**config.mk**
```make
export PLATFORM = asap7
export DESIGN_NAME = pipeline_stall_sequencer
export DESIGN_NICKNAME = d
export VERILOG_FILES = /design/src/rtl/pipeline_stall_sequencer.sv
export SDC_FILE = /design/constraint.sdc
export NUM_CORES = 1
export LEC_CHECK = 0
export BUFFER_PORTS_ARGS = -buffer_cell BUFx2_ASAP7_75t_R
export CAP_MARGIN = 10
export CELL_PAD_IN_SITES_DETAIL_PLACEMENT = 0
export CELL_PAD_IN_SITES_GLOBAL_PLACEMENT = 2
export CORE_ASPECT_RATIO = 0.9
export CORE_UTILIZATION = 35
export CORNER = BC
export DETAILED_ROUTE_END_ITERATION = 7
export HOLD_SLACK_MARGIN = 10.0
export PLACE_DENSITY = 0.88
export SLEW_MARGIN = 20
export SYNTH_ARGS = -nofsm -noshare
export SYNTH_HDL_FRONTEND = slang
export SYNTH_SLANG_ARGS = --single-unit
export TNS_END_PERCENT = 50
```
**constraint.sdc**
```tcl
# times in ps, capacitances in fF
create_clock -name i_clk -period 360 [get_ports i_clk]
set_clock_uncertainty 20 [all_clocks]
set_input_delay 72 -clock i_clk [delete_from_list [all_inputs] [get_ports i_clk]]
set_output_delay 72 -clock i_clk [all_outputs]
set_load 1 [all_outputs]
```
**src/rtl/pipeline_stall_sequencer.sv**
```systemverilog
// pipeline_stall_sequencer
//   Stall, bubble, flush and forwarding control for a 3-stage F/X/W RISC-V pipeline.
//   Hazard detection is combinational. A small FSM (RUN / MEM_WAIT / FLUSH) covers the
//   multi-cycle events: data-memory wait, multi-cycle branch flush and the one-cycle
//   load-use re-detect block. The control outputs are Mealy (state + current inputs).
// Ports
//   i_clk, i_rst            clock, synchronous active-high reset
//   i_opcode_x/_w           opcodes of the instructions in X and W
//   i_rd_w, i_rs1_x, i_rs2_x register indices used for hazard and forward detection
//   i_branch_taken          X-stage redirect (qualified by a branch/jump opcode in X)
//   i_dmem_req/_ready       data-memory handshake
//   i_cnt_clr               synchronous clear of the stall counter
//   o_pc_hold, o_fx_we      PC hold and F/X register write enable
//   o_x_noop, o_flush       bubble injection into X, squash of F
//   o_fwd_a, o_fwd_b        forward W result to ALU operand A / B
//   o_mem_err               sticky memory-wait timeout flag
//   o_stall_cnt             saturating count of cycles with o_pc_hold=1
module pipeline_stall_sequencer #(
    parameter int unsigned FLUSH_CYCLES = 1,
    parameter int unsigned MEM_TIMEOUT  = 255,
    parameter int unsigned CNT_W        = 32
) (
    input  logic             i_clk,
    input  logic             i_rst,
    input  logic [6:0]       i_opcode_x,
    input  logic [6:0]       i_opcode_w,
    input  logic [4:0]       i_rd_w,
    input  logic [4:0]       i_rs1_x,
    input  logic [4:0]       i_rs2_x,
    input  logic             i_branch_taken,
    input  logic             i_dmem_req,
    input  logic             i_dmem_ready,
    input  logic             i_cnt_clr,
    output logic             o_pc_hold,
    output logic             o_fx_we,
    output logic             o_x_noop,
    output logic             o_flush,
    output logic             o_fwd_a,
    output logic             o_fwd_b,
    output logic             o_mem_err,
    output logic [CNT_W-1:0] o_stall_cnt
);

    localparam logic [6:0] OPC_LOAD      = 7'b0000011;
    localparam logic [6:0] OPC_ARI_ITYPE = 7'b0010011;
    localparam logic [6:0] OPC_ARI_RTYPE = 7'b0110011;
    localparam logic [6:0] OPC_LUI       = 7'b0110111;
    localparam logic [6:0] OPC_AUIPC     = 7'b0010111;
    localparam logic [6:0] OPC_BRANCH    = 7'b1100011;
    localparam logic [6:0] OPC_JAL       = 7'b1101111;
    localparam logic [6:0] OPC_JALR      = 7'b1100111;

    localparam logic [2:0]       FLUSH_INIT = 3'(FLUSH_CYCLES - 1);
    localparam logic [7:0]       WAIT_LIMIT = 8'(MEM_TIMEOUT);
    localparam logic [CNT_W-1:0] CNT_MAX    = '1;

    typedef enum logic [1:0] {StRun, StMemWait, StFlush} state_e;

    state_e           r_state;
    logic             r_lu_block;
    logic             r_pend_flush;
    logic [7:0]       r_wait_cnt;
    logic [2:0]       r_flush_cnt;
    logic             r_mem_err;
    logic [CNT_W-1:0] r_stall_cnt;

    logic       w_mem_stall;
    logic       w_branch;
    logic       w_w_writes;
    logic       w_load_use;
    logic [7:0] w_wait_inc;
    logic       w_timeout;

    assign w_mem_stall = i_dmem_req & ~i_dmem_ready;
    // A redirect only counts when X actually holds a control-transfer instruction.
    assign w_branch    = i_branch_taken &
                         (i_opcode_x == OPC_BRANCH || i_opcode_x == OPC_JAL ||
                          i_opcode_x == OPC_JALR);
    assign w_w_writes  = (i_opcode_w == OPC_ARI_RTYPE) || (i_opcode_w == OPC_ARI_ITYPE) ||
                         (i_opcode_w == OPC_LUI) || (i_opcode_w == OPC_AUIPC) ||
                         (i_opcode_w == OPC_JAL) || (i_opcode_w == OPC_JALR);
    assign w_load_use  = (i_opcode_w == OPC_LOAD) && (i_rd_w != 5'd0) &&
                         ((i_rd_w == i_rs1_x) || (i_rd_w == i_rs2_x)) && !r_lu_block;
    assign w_wait_inc  = r_wait_cnt + 8'd1;
    assign w_timeout   = (w_wait_inc == WAIT_LIMIT);

    assign o_fwd_a     = (r_state == StRun) && (i_rd_w != 5'd0) && (i_rd_w == i_rs1_x) &&
                         w_w_writes;
    assign o_fwd_b     = (r_state == StRun) && (i_rd_w != 5'd0) && (i_rd_w == i_rs2_x) &&
                         w_w_writes;
    assign o_mem_err   = r_mem_err;
    assign o_stall_cnt = r_stall_cnt;

    always_comb begin
        o_pc_hold = 1'b0;
        o_fx_we   = 1'b1;
        o_x_noop  = 1'b0;
        o_flush   = 1'b0;
        unique case (r_state)
            StRun: begin
                if (w_mem_stall) begin
                    o_pc_hold = 1'b1;
                    o_fx_we   = 1'b0;
                end else if (w_load_use) begin
                    o_pc_hold = 1'b1;
                    o_fx_we   = 1'b0;
                    o_x_noop  = 1'b1;
                end else if (w_branch) begin
                    o_flush   = 1'b1;
                end
            end
            StMemWait: begin
                o_pc_hold = 1'b1;
                o_fx_we   = 1'b0;
            end
            StFlush: begin
                o_flush = 1'b1;
                if (w_mem_stall) begin
                    o_pc_hold = 1'b1;
                    o_fx_we   = 1'b0;
                end
            end
            default: ;
        endcase
    end

    always_ff @(posedge i_clk) begin
        if (i_rst) begin
            r_state      <= StRun;
            r_lu_block   <= 1'b0;
            r_pend_flush <= 1'b0;
            r_wait_cnt   <= 8'd0;
            r_flush_cnt  <= 3'd0;
            r_mem_err    <= 1'b0;
        end else begin
            // lu_block only ever lives for the cycle right after a load-use bubble.
            r_lu_block <= 1'b0;
            unique case (r_state)
                StRun: begin
                    r_wait_cnt <= 8'd0;
                    if (w_mem_stall) begin
                        r_state      <= StMemWait;
                        r_pend_flush <= w_branch;
                    end else if (w_load_use) begin
                        r_lu_block <= 1'b1;
                    end else if (w_branch && (FLUSH_CYCLES > 1)) begin
                        r_state     <= StFlush;
                        r_flush_cnt <= FLUSH_INIT;
                    end
                end
                StMemWait: begin
                    r_wait_cnt <= w_wait_inc;
                    if (w_timeout) begin
                        r_mem_err <= 1'b1;
                    end
                    // A timeout releases the pipeline exactly as a completed access would.
                    if (i_dmem_ready || w_timeout) begin
                        r_wait_cnt   <= 8'd0;
                        r_pend_flush <= 1'b0;
                        if (r_pend_flush) begin
                            r_state     <= StFlush;
                            r_flush_cnt <= 3'd1;
                        end else begin
                            r_state <= StRun;
                        end
                    end
                end
                StFlush: begin
                    if (!w_mem_stall) begin
                        r_flush_cnt <= r_flush_cnt - 3'd1;
                        if (r_flush_cnt <= 3'd1) begin
                            r_state <= StRun;
                        end
                    end
                end
                default: r_state <= StRun;
            endcase
        end
    end

    // Clear has priority over counting; the counter sticks at all-ones.
    always_ff @(posedge i_clk) begin
        if (i_rst || i_cnt_clr) begin
            r_stall_cnt <= '0;
        end else if (o_pc_hold && (r_stall_cnt != CNT_MAX)) begin
            r_stall_cnt <= r_stall_cnt + CNT_W'(1);
        end
    end

endmodule

```
# Yosys cells after proc, flatten, opt, wreduce, memory -nomap -nowiden
# Index checks and enable logic that the tools add are counted.
[classes]
div = 0
n_addsub = 3
n_eq_ne = 21
shifts = 0
muxes = 29
n_bitwise = 3
reduce_logical = 28
multipliers = 0
order_cmp = 1
[op_table]
columns = ["cell", "n"]
rows = [
  ["$eq A7 B7 Y1 const B", 5],
  ["$add A32 B1 Y32 const B", 1],
  ["$ne A32 B32 Y1 const B", 1],
  ["$pmux W8 S2", 1],
  ["$eq A7 B5 Y1 const B", 2],
  ["$eq A7 B6 Y1 const B", 2],
  ["$mux W1", 13],
  ["$eq A5 B5 Y1", 2],
  ["$logic_or A1 B1 Y1", 10],
  ["$mux W2", 5],
  ["$ne A2 B2 Y1 const B", 5],
  ["$logic_and A1 B1 Y1", 9],
  ["$mux W3", 3],
  ["$add A8 B1 Y8 const B", 1],
  ["$eq A8 B8 Y1 const B", 1],
  ["$mux W8", 1],
  ["$reduce_and A4 Y1", 2],
  ["$eq A7 B2 Y1 const B", 1],
  ["$pmux W1 S3", 2],
  ["$pmux W2 S3", 1],
  ["$pmux W3 S2", 1],
  ["$reduce_bool A5 Y1", 1],
  ["$pmux W1 S2", 2],
  ["$reduce_bool A2 Y1", 2],
  ["other kinds (10)", 11],
]
[word_totals]
elab_cells = 92
mem_bits_rw = 0
output_inout_bits = 39
latchBits = 0
in_bits = 35
rom_bits = 0
regBits = 48
mem_count = 0

# Logic depth before layout (Yosys ltp)
# Gate-level depths: netlist of run 1.
[depth]
word_depth = 8
ltp_mapped = 9
ltp_nobuf = 6

# Worst setup path before layout of run 1
# OpenSTA, ideal clock, no wires.
[synth_path]
path_type = "input port to flip-flop"
from = "in i_rd_w[1]"
to = "reg r_stall_cnt[5] (netlist: o_stall_cnt[5])"
arrival_time_ps = 263.6
path_buffers = 1
slack_ps = 61.2
setup_ps = 15.2
required_ps = 324.8
stages = 7
path_cell_list = "OR5x1 NAND3x2 AO211x2 AOI211x1 BUFx6f NAND2x1 AND3x2"
[synth_via]
elab_chain_cells = 8
word_cells_on_any_way = 11
classes_between = "eq/ne: 2; mux: 3; reduce/logical: 6"
[synth_rtl]
columns = ["element", "line", "text"]
rows = [
  ["from (decl)", "27", "input logic [4:0] i_rd_w,"],
  ["$eq A5 B5 Y1 or $reduce_bool A5 Y1 (tied branches)", "83, 82", ""],
  ["$logic_or A1 B1 Y1 or $logic_and A1 B1 Y1 (tied branches)", "83, 82", ""],
  ["$logic_and A1 B1 Y1 (*)", "82", "assign w_load_use = (i_opcode_w == OPC_LOAD) && (i_rd_w != 5'd0) &&"],
  ["$logic_and A1 B1 Y1 (*)", "83", "((i_rd_w == i_rs1_x) || (i_rd_w == i_rs2_x)) && !r_lu_block;"],
  ["$mux W1 (*)", "104", "end else if (w_load_use) begin"],
  ["$mux W1 (*)", "101", "if (w_mem_stall) begin"],
  ["$pmux W1 S3 (*)", "99", "unique case (r_state)"],
  ["$logic_and A1 B1 Y1 (*)", "185", "end else if (o_pc_hold && (r_stall_cnt != CNT_MAX)) begin"],
  ["to (signal assigned)", "186", "r_stall_cnt <= r_stall_cnt + CNT_W'(1);"],
  ["to (decl)", "65", "logic [CNT_W-1:0] r_stall_cnt;"],
]
# Every way passes the cells marked *; elsewhere a longest branch is shown, timed or not.
# A chain may end at the register's enable or synchronous reset.

# Worst setup path after layout of run 1
[layout_path]
from = "in i_rd_w[1]"
to = "out o_flush"
[layout_via]
elab_chain_cells = 7
word_cells_on_any_way = 10
classes_between = "eq/ne: 2; mux: 3; reduce/logical: 5"
[layout_rtl]
columns = ["element", "line", "text"]
rows = [
  ["$eq A5 B5 Y1 or $reduce_bool A5 Y1 (tied branches)", "83, 82", ""],
  ["$logic_or A1 B1 Y1 or $logic_and A1 B1 Y1 (tied branches)", "83, 82", ""],
  ["$logic_and A1 B1 Y1 (*)", "82", ""],
  ["$logic_and A1 B1 Y1 (*)", "83", ""],
  ["$mux W1 (*)", "104", ""],
  ["$mux W1 (*)", "101", ""],
  ["$pmux W1 S2 (*)", "99", ""],
  ["to (decl)", "37", "output logic o_flush,"],
]
# Marked as above.

==> impl_metrics.tcl, run 1 <==
set metrics [dict create \
    drc 0 \
    rsz0062_at_grt "no" \
    drt_wl_total_um 819 \
    synthArstFlopShare_pct 0 \
    first_global_vias 2978 \
    wl_m2_um 343 \
    die_x_um 13.44 \
    status "finished, final reports clean" \
    hold_path.class "reg -> reg" \
    cts.clk_slew.worst_paths_ps 22 \
    clockBufferDepth 2 \
    cts_sinks 48 \
    root_buffer "BUFx4" \
    ctsResizeCount 0 \
    layout_setup_ws_ps 30.64 \
    cts_tree "done" \
    final.setup.tns_ps 0 \
    dp_hpwl_um 636.2 \
    powerDensity_nw_per_um2 7700 \
    synthFlopType "DFFHQNx1" \
    crit_type "in -> out" \
    final-hold-violation-count 0 \
    r2r_slack_ps 59 \
    ff2ff_path_depth 6 \
    drtIter0Drc 104 \
    postCtsSetupBuffers 0 \
    reg2reg_to "o_stall_cnt[24]" \
    ir_drop_mv 1.746 \
    wl_m4_um 90 \
    grt_pass1_wl_um 1363 \
    syn_inst 328 \
    max_slew.worst_pin.slew_ps 141.9 \
    ioPinCount 74 \
    place_area_um2 47.91 \
    holdPathEnd "o_stall_cnt[9]" \
    slew_headroom_pct 55.67 \
    io_buffers 73 \
    grt_overflow_total 0 \
    ys_seq_area_share_pct 33.95 \
    crit_chain "BUFx2, OR5x1, NAND3x2, AO211x2, AND2x2, AO21x1, AND2x2, BUFx2" \
    period_share_pct 91.49 \
    area_delta_synth_final_pct 18.56 \
    syn_area_um2 41.23 \
    postRouteAntennaNets 0 \
    setup_viol 0 \
    fin_area_um2 48.89 \
    insertion_delay_ps 44 \
    fp-row-count 37 \
    crit_slowest_cell "OR5x1" \
    num_antenna_cells 0 \
    top_layer "M5" \
    required_ps 268 \
    pre_cts_ws_ps 31.44 \
    r2r-start "o_stall_cnt[0]" \
    crit_path_max_fanout 6 \
    layout.nets 433 \
    hp-start "o_stall_cnt[9]" \
    initial_utilization_pct 36.22 \
    endpoint_kind "primary output" \
    nFillCells 583 \
    crit_family "simple AND/OR/NAND/NOR gates" \
    synth_largest_area_cell "DFFHQNx1" \
    numCtsBuffers 5 \
    crit_buf_inv 2 \
    min_period_ps 329.4 \
    track_usage_pct 6.235 \
    die-area_um2 165.3 \
    die_y_um 12.30 \
    cp.arrival_ps 237 \
    whs_path_depth 1 \
    ys.warnings.count 1 \
    cp-start-kind "primary input" \
    drv_slew 0 \
    syn_nets 363 \
    core_area_um2 113.8 \
    htree_levels 2 \
    first_pass_iters 4 \
    avgSynthCellArea_um2 0.1257 \
    wl_m3_um 366 \
    postCtsHoldBufs 0 \
    synthDominantCellAreaShare_pct 33.95 \
    fmaxAchievable_mhz 3036 \
    route.detailed.wl_per_inst_um 1.732 \
    leakagePower_nw 29.95 \
    ys_ff_latch 48 \
    ys_types 30 \
    cp_slowest_stage_delay_ps 41 \
    synth.top_cells.by_area "DFFHQNx1 (34%), INVx1 (5.4%), AO21x1 (5.1%)" \
    layout-drive-gt1-share_pct 37.34 \
    finalPower_w 0.0003764 \
    vias_per_cell 6.455 \
    grt_max_degree 30 \
    gp_congestion 0.5564 \
    maxCapViolCount 0 \
    vias 3053 \
]
[power breakdown]
part	internal [W]	total, W	switching (W)
sequential	0.000200	0.000202	0.00000152
combinational	0.0000203	0.0000426	0.0000222
clock	0.0000616	0.000132	0.0000704
[per-stage QoR]
stage               util, %  std cells  hold WS, ps
floorplan                 -        328        16.71
global placement      42.09        465        18.21
detailed placement    42.09        465        18.41
CTS                   42.95        473        18.73
global route          42.95        473        20.38
finish                42.95        473        18.29
[how the worst max path moves through the flow]
stage	from	endpoint	slack [ps]	cells after the start
after floorplan	i_rd_w[1]	o_stall_cnt[5]	61	7
after global placement	i_rd_w[1]	o_flush	32	8
after detailed placement	i_rd_w[1]	o_flush	31	8
after CTS	i_rd_w[1]	o_flush	31	8
after global routing	i_rd_w[1]	o_flush	27	8
final	i_rd_w[1]	o_flush	31	8
[cells in the final DEF (no fill, tap or decap), types with 2 or more instances in the layout]
master,instances
OR2x2,7
AO31x2,4
AOI211x1,5
AO21x1,24
OAI21x1,8
AOI21x1,8
BUFx4,5
AO211x2,3
AND3x1,19
NOR3x1,8
INVx1,51
AND5x1,4
AND3x2,3
AND2x2,11
NAND2x1,15
OR4x1,13
DFFHQNx1,48
BUFx2,73
OR5x1,8
OA21x2,9
AND4x1,2
BUFx3,2
XOR2x2,12
NOR2x1,12
OA211x2,12
OR3x1,24
XNOR2x2,3
[layer usage]
| layer | up-vias | track usage [%] |
|---|---|---|
| M5 | 0 | 1.325 |
| M2 | 1595 | 13.61 |
| M1 | 1281 | - |
| M3 | 148 | 11.89 |
| M7 | - | 0 |
| M6 | 0 | 0 |
| M4 | 29 | 3.738 |
[logic make-up after synthesis]
logic type / after synthesis / synth area share [%]
compound gates: 74 / 21.71
xor+xnor: 15 / 5.835
buf+inv: 63 / 7.779
flops: 48 / 33.95
simple gates: 128 / 30.73
[sequential cells by signal, summed over array words and instances, names as in the netlist]
name and flops:
o_stall_cnt 32, r_wait_cnt 8, r_flush_cnt 3, r_state 2, o_mem_err 1, r_lu_block 1, r_pend_flush 1
[final cells by class]
type                    instances  area [µm²]  area share, %
inverters                      51       2.231          4.563
repair buffers                 75       5.497          11.24
clock buffers                   7      0.8602          1.760
flip-flops and latches         48       14.00          28.63
multi-input cells             217       24.03          49.15
clock inverters                 1      0.1166         0.2386
well taps                      74       2.158          4.414
[cell usage after synthesis (4+ instances only)]
| master | number |
|---|---|
| AND2x2 | 11 |
| AND3x1 | 19 |
| AND5x1 | 4 |
| AO21x1 | 24 |
| AO31x2 | 4 |
| AOI211x1 | 5 |
| AOI21x1 | 8 |
| BUFx2 | 9 |
| DFFHQNx1 | 48 |
| INVx1 | 51 |
| NAND2x1 | 15 |
| NOR2x1 | 12 |
| NOR3x1 | 8 |
| OA211x2 | 12 |
| OA21x2 | 9 |
| OAI21x1 | 8 |
| OR2x2 | 7 |
| OR3x1 | 24 |
| OR4x1 | 13 |
| OR5x1 | 8 |
| XOR2x2 | 12 |
(Power assumes the default switching activity.)
==> run 2: changes to the inputs <==
REMOVE_ABC_BUFFERS = 1   (was unset)
==> impl_metrics.tcl, run 2 (synthesis results as in run 1) <==
set metrics [dict create \
    status "finished, final reports clean" \
    nFillCells 607 \
    powerDensity_nw_per_um2 8159 \
    track_usage_pct 6.280 \
    finish.utilization_pct 43.28 \
    drv_slew 0 \
    period_share_pct 90.98 \
    vias 3064 \
    slew_headroom_pct 57.61 \
    multi_input_area_um2 24.03 \
    largest_reg_flops 32 \
    wl_m4_um 71 \
    crit_type "in -> out" \
    postCtsHoldBufs 0 \
    first_pass_iters 2 \
    r2r-start "o_stall_cnt[0]" \
    core_area_um2 113.8 \
    crit_slowest_cell "OR5x1" \
    postRouteAntennaNets 0 \
    dp_hpwl_um 653.5 \
    io_buffers 73 \
    place_area_um2 48.08 \
    fin_area_um2 49.27 \
    required_ps 268 \
    numCtsBuffers 5 \
    max_slew.worst_pin.slew_ps 135.7 \
    fp-row-count 37 \
    gp_congestion 0.5403 \
    final-hold-violation-count 0 \
    rsz0062_at_grt "no" \
    wl_m3_um 380 \
    mostFrequentLayoutCells "BUFx2 (73), INVx1 (51), DFFHQNx1 (48), OR3x1 (24), AO21x1 (24)" \
    initial_utilization_pct 36.22 \
    cts_sinks 48 \
    ff2ff_path_depth 6 \
    postCtsSetupBuffers 0 \
    grt_pass1_wl_um 1378 \
    wl_m2_um 362 \
    clockBufferDepth 2 \
    ir_drop_mv 2.695 \
    vias_per_cell 6.464 \
    grt_max_degree 28 \
    root_buffer "BUFx4" \
    cp.arrival_ps 236 \
    cp_slowest_stage_delay_ps 40 \
    fmaxAchievable_mhz 3053 \
    ctsResizeCount 0 \
    layout_commonest_cell "BUFx2" \
    cts.clk_slew.worst_paths_ps 22 \
    layout.nets 435 \
    num_antenna_cells 0 \
    first_global_vias 3060 \
    cts_tree "done" \
    drc 0 \
    htree_levels 2 \
    cp-start-kind "primary input" \
    die_y_um 12.30 \
    startpoint "i_rd_w[1]" \
    crit_path_max_fanout 6 \
    die-area_um2 165.3 \
    r2r_slack_ps 57 \
    final.setup.tns_ps 0 \
    insertion_delay_ps 44 \
    hold_path.class "reg -> reg" \
    final-seq-area_um2 14.00 \
    die_x_um 13.44 \
    route.detailed.wl_per_inst_um 1.768 \
    ioPinCount 74 \
    area_delta_synth_final_pct 19.48 \
    setup_viol 0 \
    leakagePower_nw 30.39 \
    layout-drive-gt1-share_pct 37.50 \
    drtIter0Drc 52 \
    grt_overflow_total 0 \
    maxCapViolCount 0 \
    top_layer "M5" \
    endpoint_kind "primary output" \
    crit_chain "BUFx2, OR5x1, NAND3x2, AO211x2, AND2x2, AO21x1, AND2x2, BUFx2" \
    reg2reg_to "o_stall_cnt[6]" \
    min_period_ps 327.5 \
    drt_wl_total_um 838 \
    crit_path_end "o_flush" \
]
## run 2: cell count changes in the layout (fill, tap and decap cells not counted)
cell,delta
BUFx24,+1
INVx6,-1
BUFx4f,-1
BUFx3,+2
## run 2: metrics by stage
stage | std cells | setup WS (ps) | power (W) | hold slack, ps
finish | 474 | 32.47 | 0.0004020 | 18.35
CTS | 474 | 30.87 | 0.0004047 | 18.50
global placement | 467 | 31.99 | 0.0002532 | 18.25
floorplan | 316 | 37.38 | 0.0002365 | 16.71
global route | 474 | 26.88 | 0.0004115 | 19.95
detailed placement | 467 | 30.91 | 0.0002535 | 18.09
## run 2: worst min-delay path by stage
stage,start,end,depth (start not counted)
global placement,o_stall_cnt[9],o_stall_cnt[9],1
floorplan,o_stall_cnt[9],o_stall_cnt[9],1
CTS,o_stall_cnt[9],o_stall_cnt[9],1
detailed placement,o_stall_cnt[9],o_stall_cnt[9],1
finish,o_stall_cnt[9],o_stall_cnt[9],1
global route,o_stall_cnt[9],o_stall_cnt[9],1
## run 2: final cells by class
class | instances | area share (%)
timing repair buffer | 77 | 11.51
sequential | 48 | 28.41
clock buffer | 7 | 2.397
inverter | 51 | 4.528
tap | 74 | 4.380
multi-input combinational | 217 | 48.77
## run 2: layer usage
layer,vias to the layer above,global-route usage (%)
M5,0,1.503
M3,143,12.10
M2,1603,14.27
M1,1284,-
M7,-,0
M4,34,2.816
M6,0,0
## run 2: critical path: cells and delay by family
family | cells | cell delay [ps]
simple gates | 4 | 94
compound gates | 2 | 40
buf+inv | 2 | 27
## run 2: power by group
group	internal [W]	switching, W
registers	0.000200	0.00000151
logic	0.0000206	0.0000224
clock network	0.0000890	0.0000680
total	0.000310	0.0000919
==> run 3: changes to the inputs <==
PLACE_DENSITY = 0.78   (was 0.88)
==> impl_metrics.tcl, run 3 (synthesis results as in run 1) <==
set metrics [dict create \
    status "finished, final reports clean" \
    instances_no_fill 475 \
    vias_per_cell 6.505 \
    min_period_ps 328.0 \
    layout-drive-gt1-share_pct 37.66 \
    drc 0 \
    final-hold-violation-count 0 \
    mostFrequentLayoutCells "BUFx2 (74), INVx1 (51), DFFHQNx1 (48), OR3x1 (24), AO21x1 (24)" \
    fp-row-count 37 \
    core_area_um2 113.8 \
    leakagePower_nw 30.29 \
    ctsResizeCount 0 \
    dpl.cell_count 467 \
    die_y_um 12.30 \
    final.setup.tns_ps 0 \
    r2r_slack_ps 60 \
    setup_viol 0 \
    crit_type "in -> out" \
    pre_cts_ws_ps 31.69 \
    largest_reg_flops 32 \
    endpoint_kind "primary output" \
    cts.clk_slew.worst_paths_ps 21 \
    period_share_pct 91.10 \
    layout.nets 435 \
    dp_hpwl_um 654.3 \
    die_x_um 13.44 \
    cp.arrival_ps 236 \
    fmaxAchievable_mhz 3049 \
    postCtsHoldBufs 0 \
    ioPinCount 74 \
    ir_drop_mv 1.851 \
    track_usage_pct 6.441 \
    io_buffers 73 \
    postRouteAntennaNets 0 \
    required_ps 268 \
    numCtsBuffers 5 \
    drtIter0Drc 87 \
    max_slew.worst_pin.slew_ps 127.4 \
    cp-start-kind "primary input" \
    finalPower_w 0.0003937 \
    vias 3090 \
    postCtsSetupBuffers 0 \
    num_antenna_cells 0 \
    cts_sinks 48 \
    maxCapViolCount 0 \
    slew_headroom_pct 60.20 \
    cts_tree "done" \
    crit_path_max_fanout 6 \
    gp_congestion 0.5193 \
    wl_m2_um 345 \
    root_buffer "BUFx4" \
    layout_setup_ws_ps 32.05 \
    die-area_um2 165.3 \
    wl_m4_um 80 \
    rsz0062_at_grt "no" \
    drv_slew 0 \
    grt_max_degree 27 \
    powerDensity_nw_per_um2 7998 \
    first_global_vias 3091 \
    first_pass_iters 4 \
    wl_m3_um 391 \
    clockBufferDepth 2 \
    drt_wl_total_um 840 \
    insertion_delay_ps 44 \
    grt_pass1_wl_um 1391 \
    hold_path.class "reg -> reg" \
    hold_slack_ps 17.96 \
    grt_overflow_total 0 \
    htree_levels 2 \
    layout_commonest_cell "BUFx2" \
    initial_utilization_pct 36.22 \
    route.detailed.wl_per_inst_um 1.768 \
    area_delta_synth_final_pct 19.38 \
]
[run 3: changes by cell type in the layout (fill, tap and decap cells not counted), sizes merged]
| cell | delta |
|---|---|
| BUF | +1 |
[run 3: worst max-delay path: stages]
cell	delay, ps
BUFx2	14
OR5x1	40
NAND3x2	22
AO211x2	28
AND2x2	18
AO21x1	13
AND2x2	14
BUFx2	13
[run 3: layout make-up]
class / instances / area [µm²]
Fill cell: 611 / 64.60
Multi-Input combinational cell: 217 / 24.03
Sequential cell: 48 / 14.00
Timing Repair Buffer: 77 / 5.672
Inverter: 51 / 2.231
Tap cell: 74 / 2.158
Clock buffer: 8 / 1.137
[run 3: path summary, 6_finish.rpt]
| path | depth (start not counted) | from | to |
|---|---|---|---|
| max | 8 | i_rd_w[1] | o_flush |
| min | 1 | o_stall_cnt[9] | o_stall_cnt[9] |
| min reg2reg | 1 | o_stall_cnt[9] | o_stall_cnt[9] |
| max reg2reg | 6 | o_stall_cnt[0] | o_stall_cnt[6] |
[run 3: layer usage]
layer  track usage [%]  part of all wire [%]  vias up
M7                   0                     0        -
M6                   0                     0        0
M5               1.605                   2.7        0
M4               3.374                   9.5       31
M3               12.73                    47      143
M2               13.76                    41     1631
M1                   -                     -     1285
[run 3: power breakdown]
group / switching [W] / internal (W) / leakage [nW] / total [W]
clock network: 0.0000685 / 0.0000805 / 0.968 / 0.000149
logic: 0.0000222 / 0.0000206 / 21.4 / 0.0000428
registers: 0.00000148 / 0.000200 / 7.92 / 0.000202
total: 0.0000921 / 0.000302 / 30.3 / 0.000394
[run 3: through the flow]
| step | util (%) | area (µm²) |
|---|---|---|
| finish | 43.24 | 49.22 |
| global route | 43.24 | 49.22 |
| CTS | 43.24 | 49.22 |
| detailed placement | 42.24 | 48.08 |
| global placement | 42.24 | 48.08 |
| floorplan | - | 40.26 |
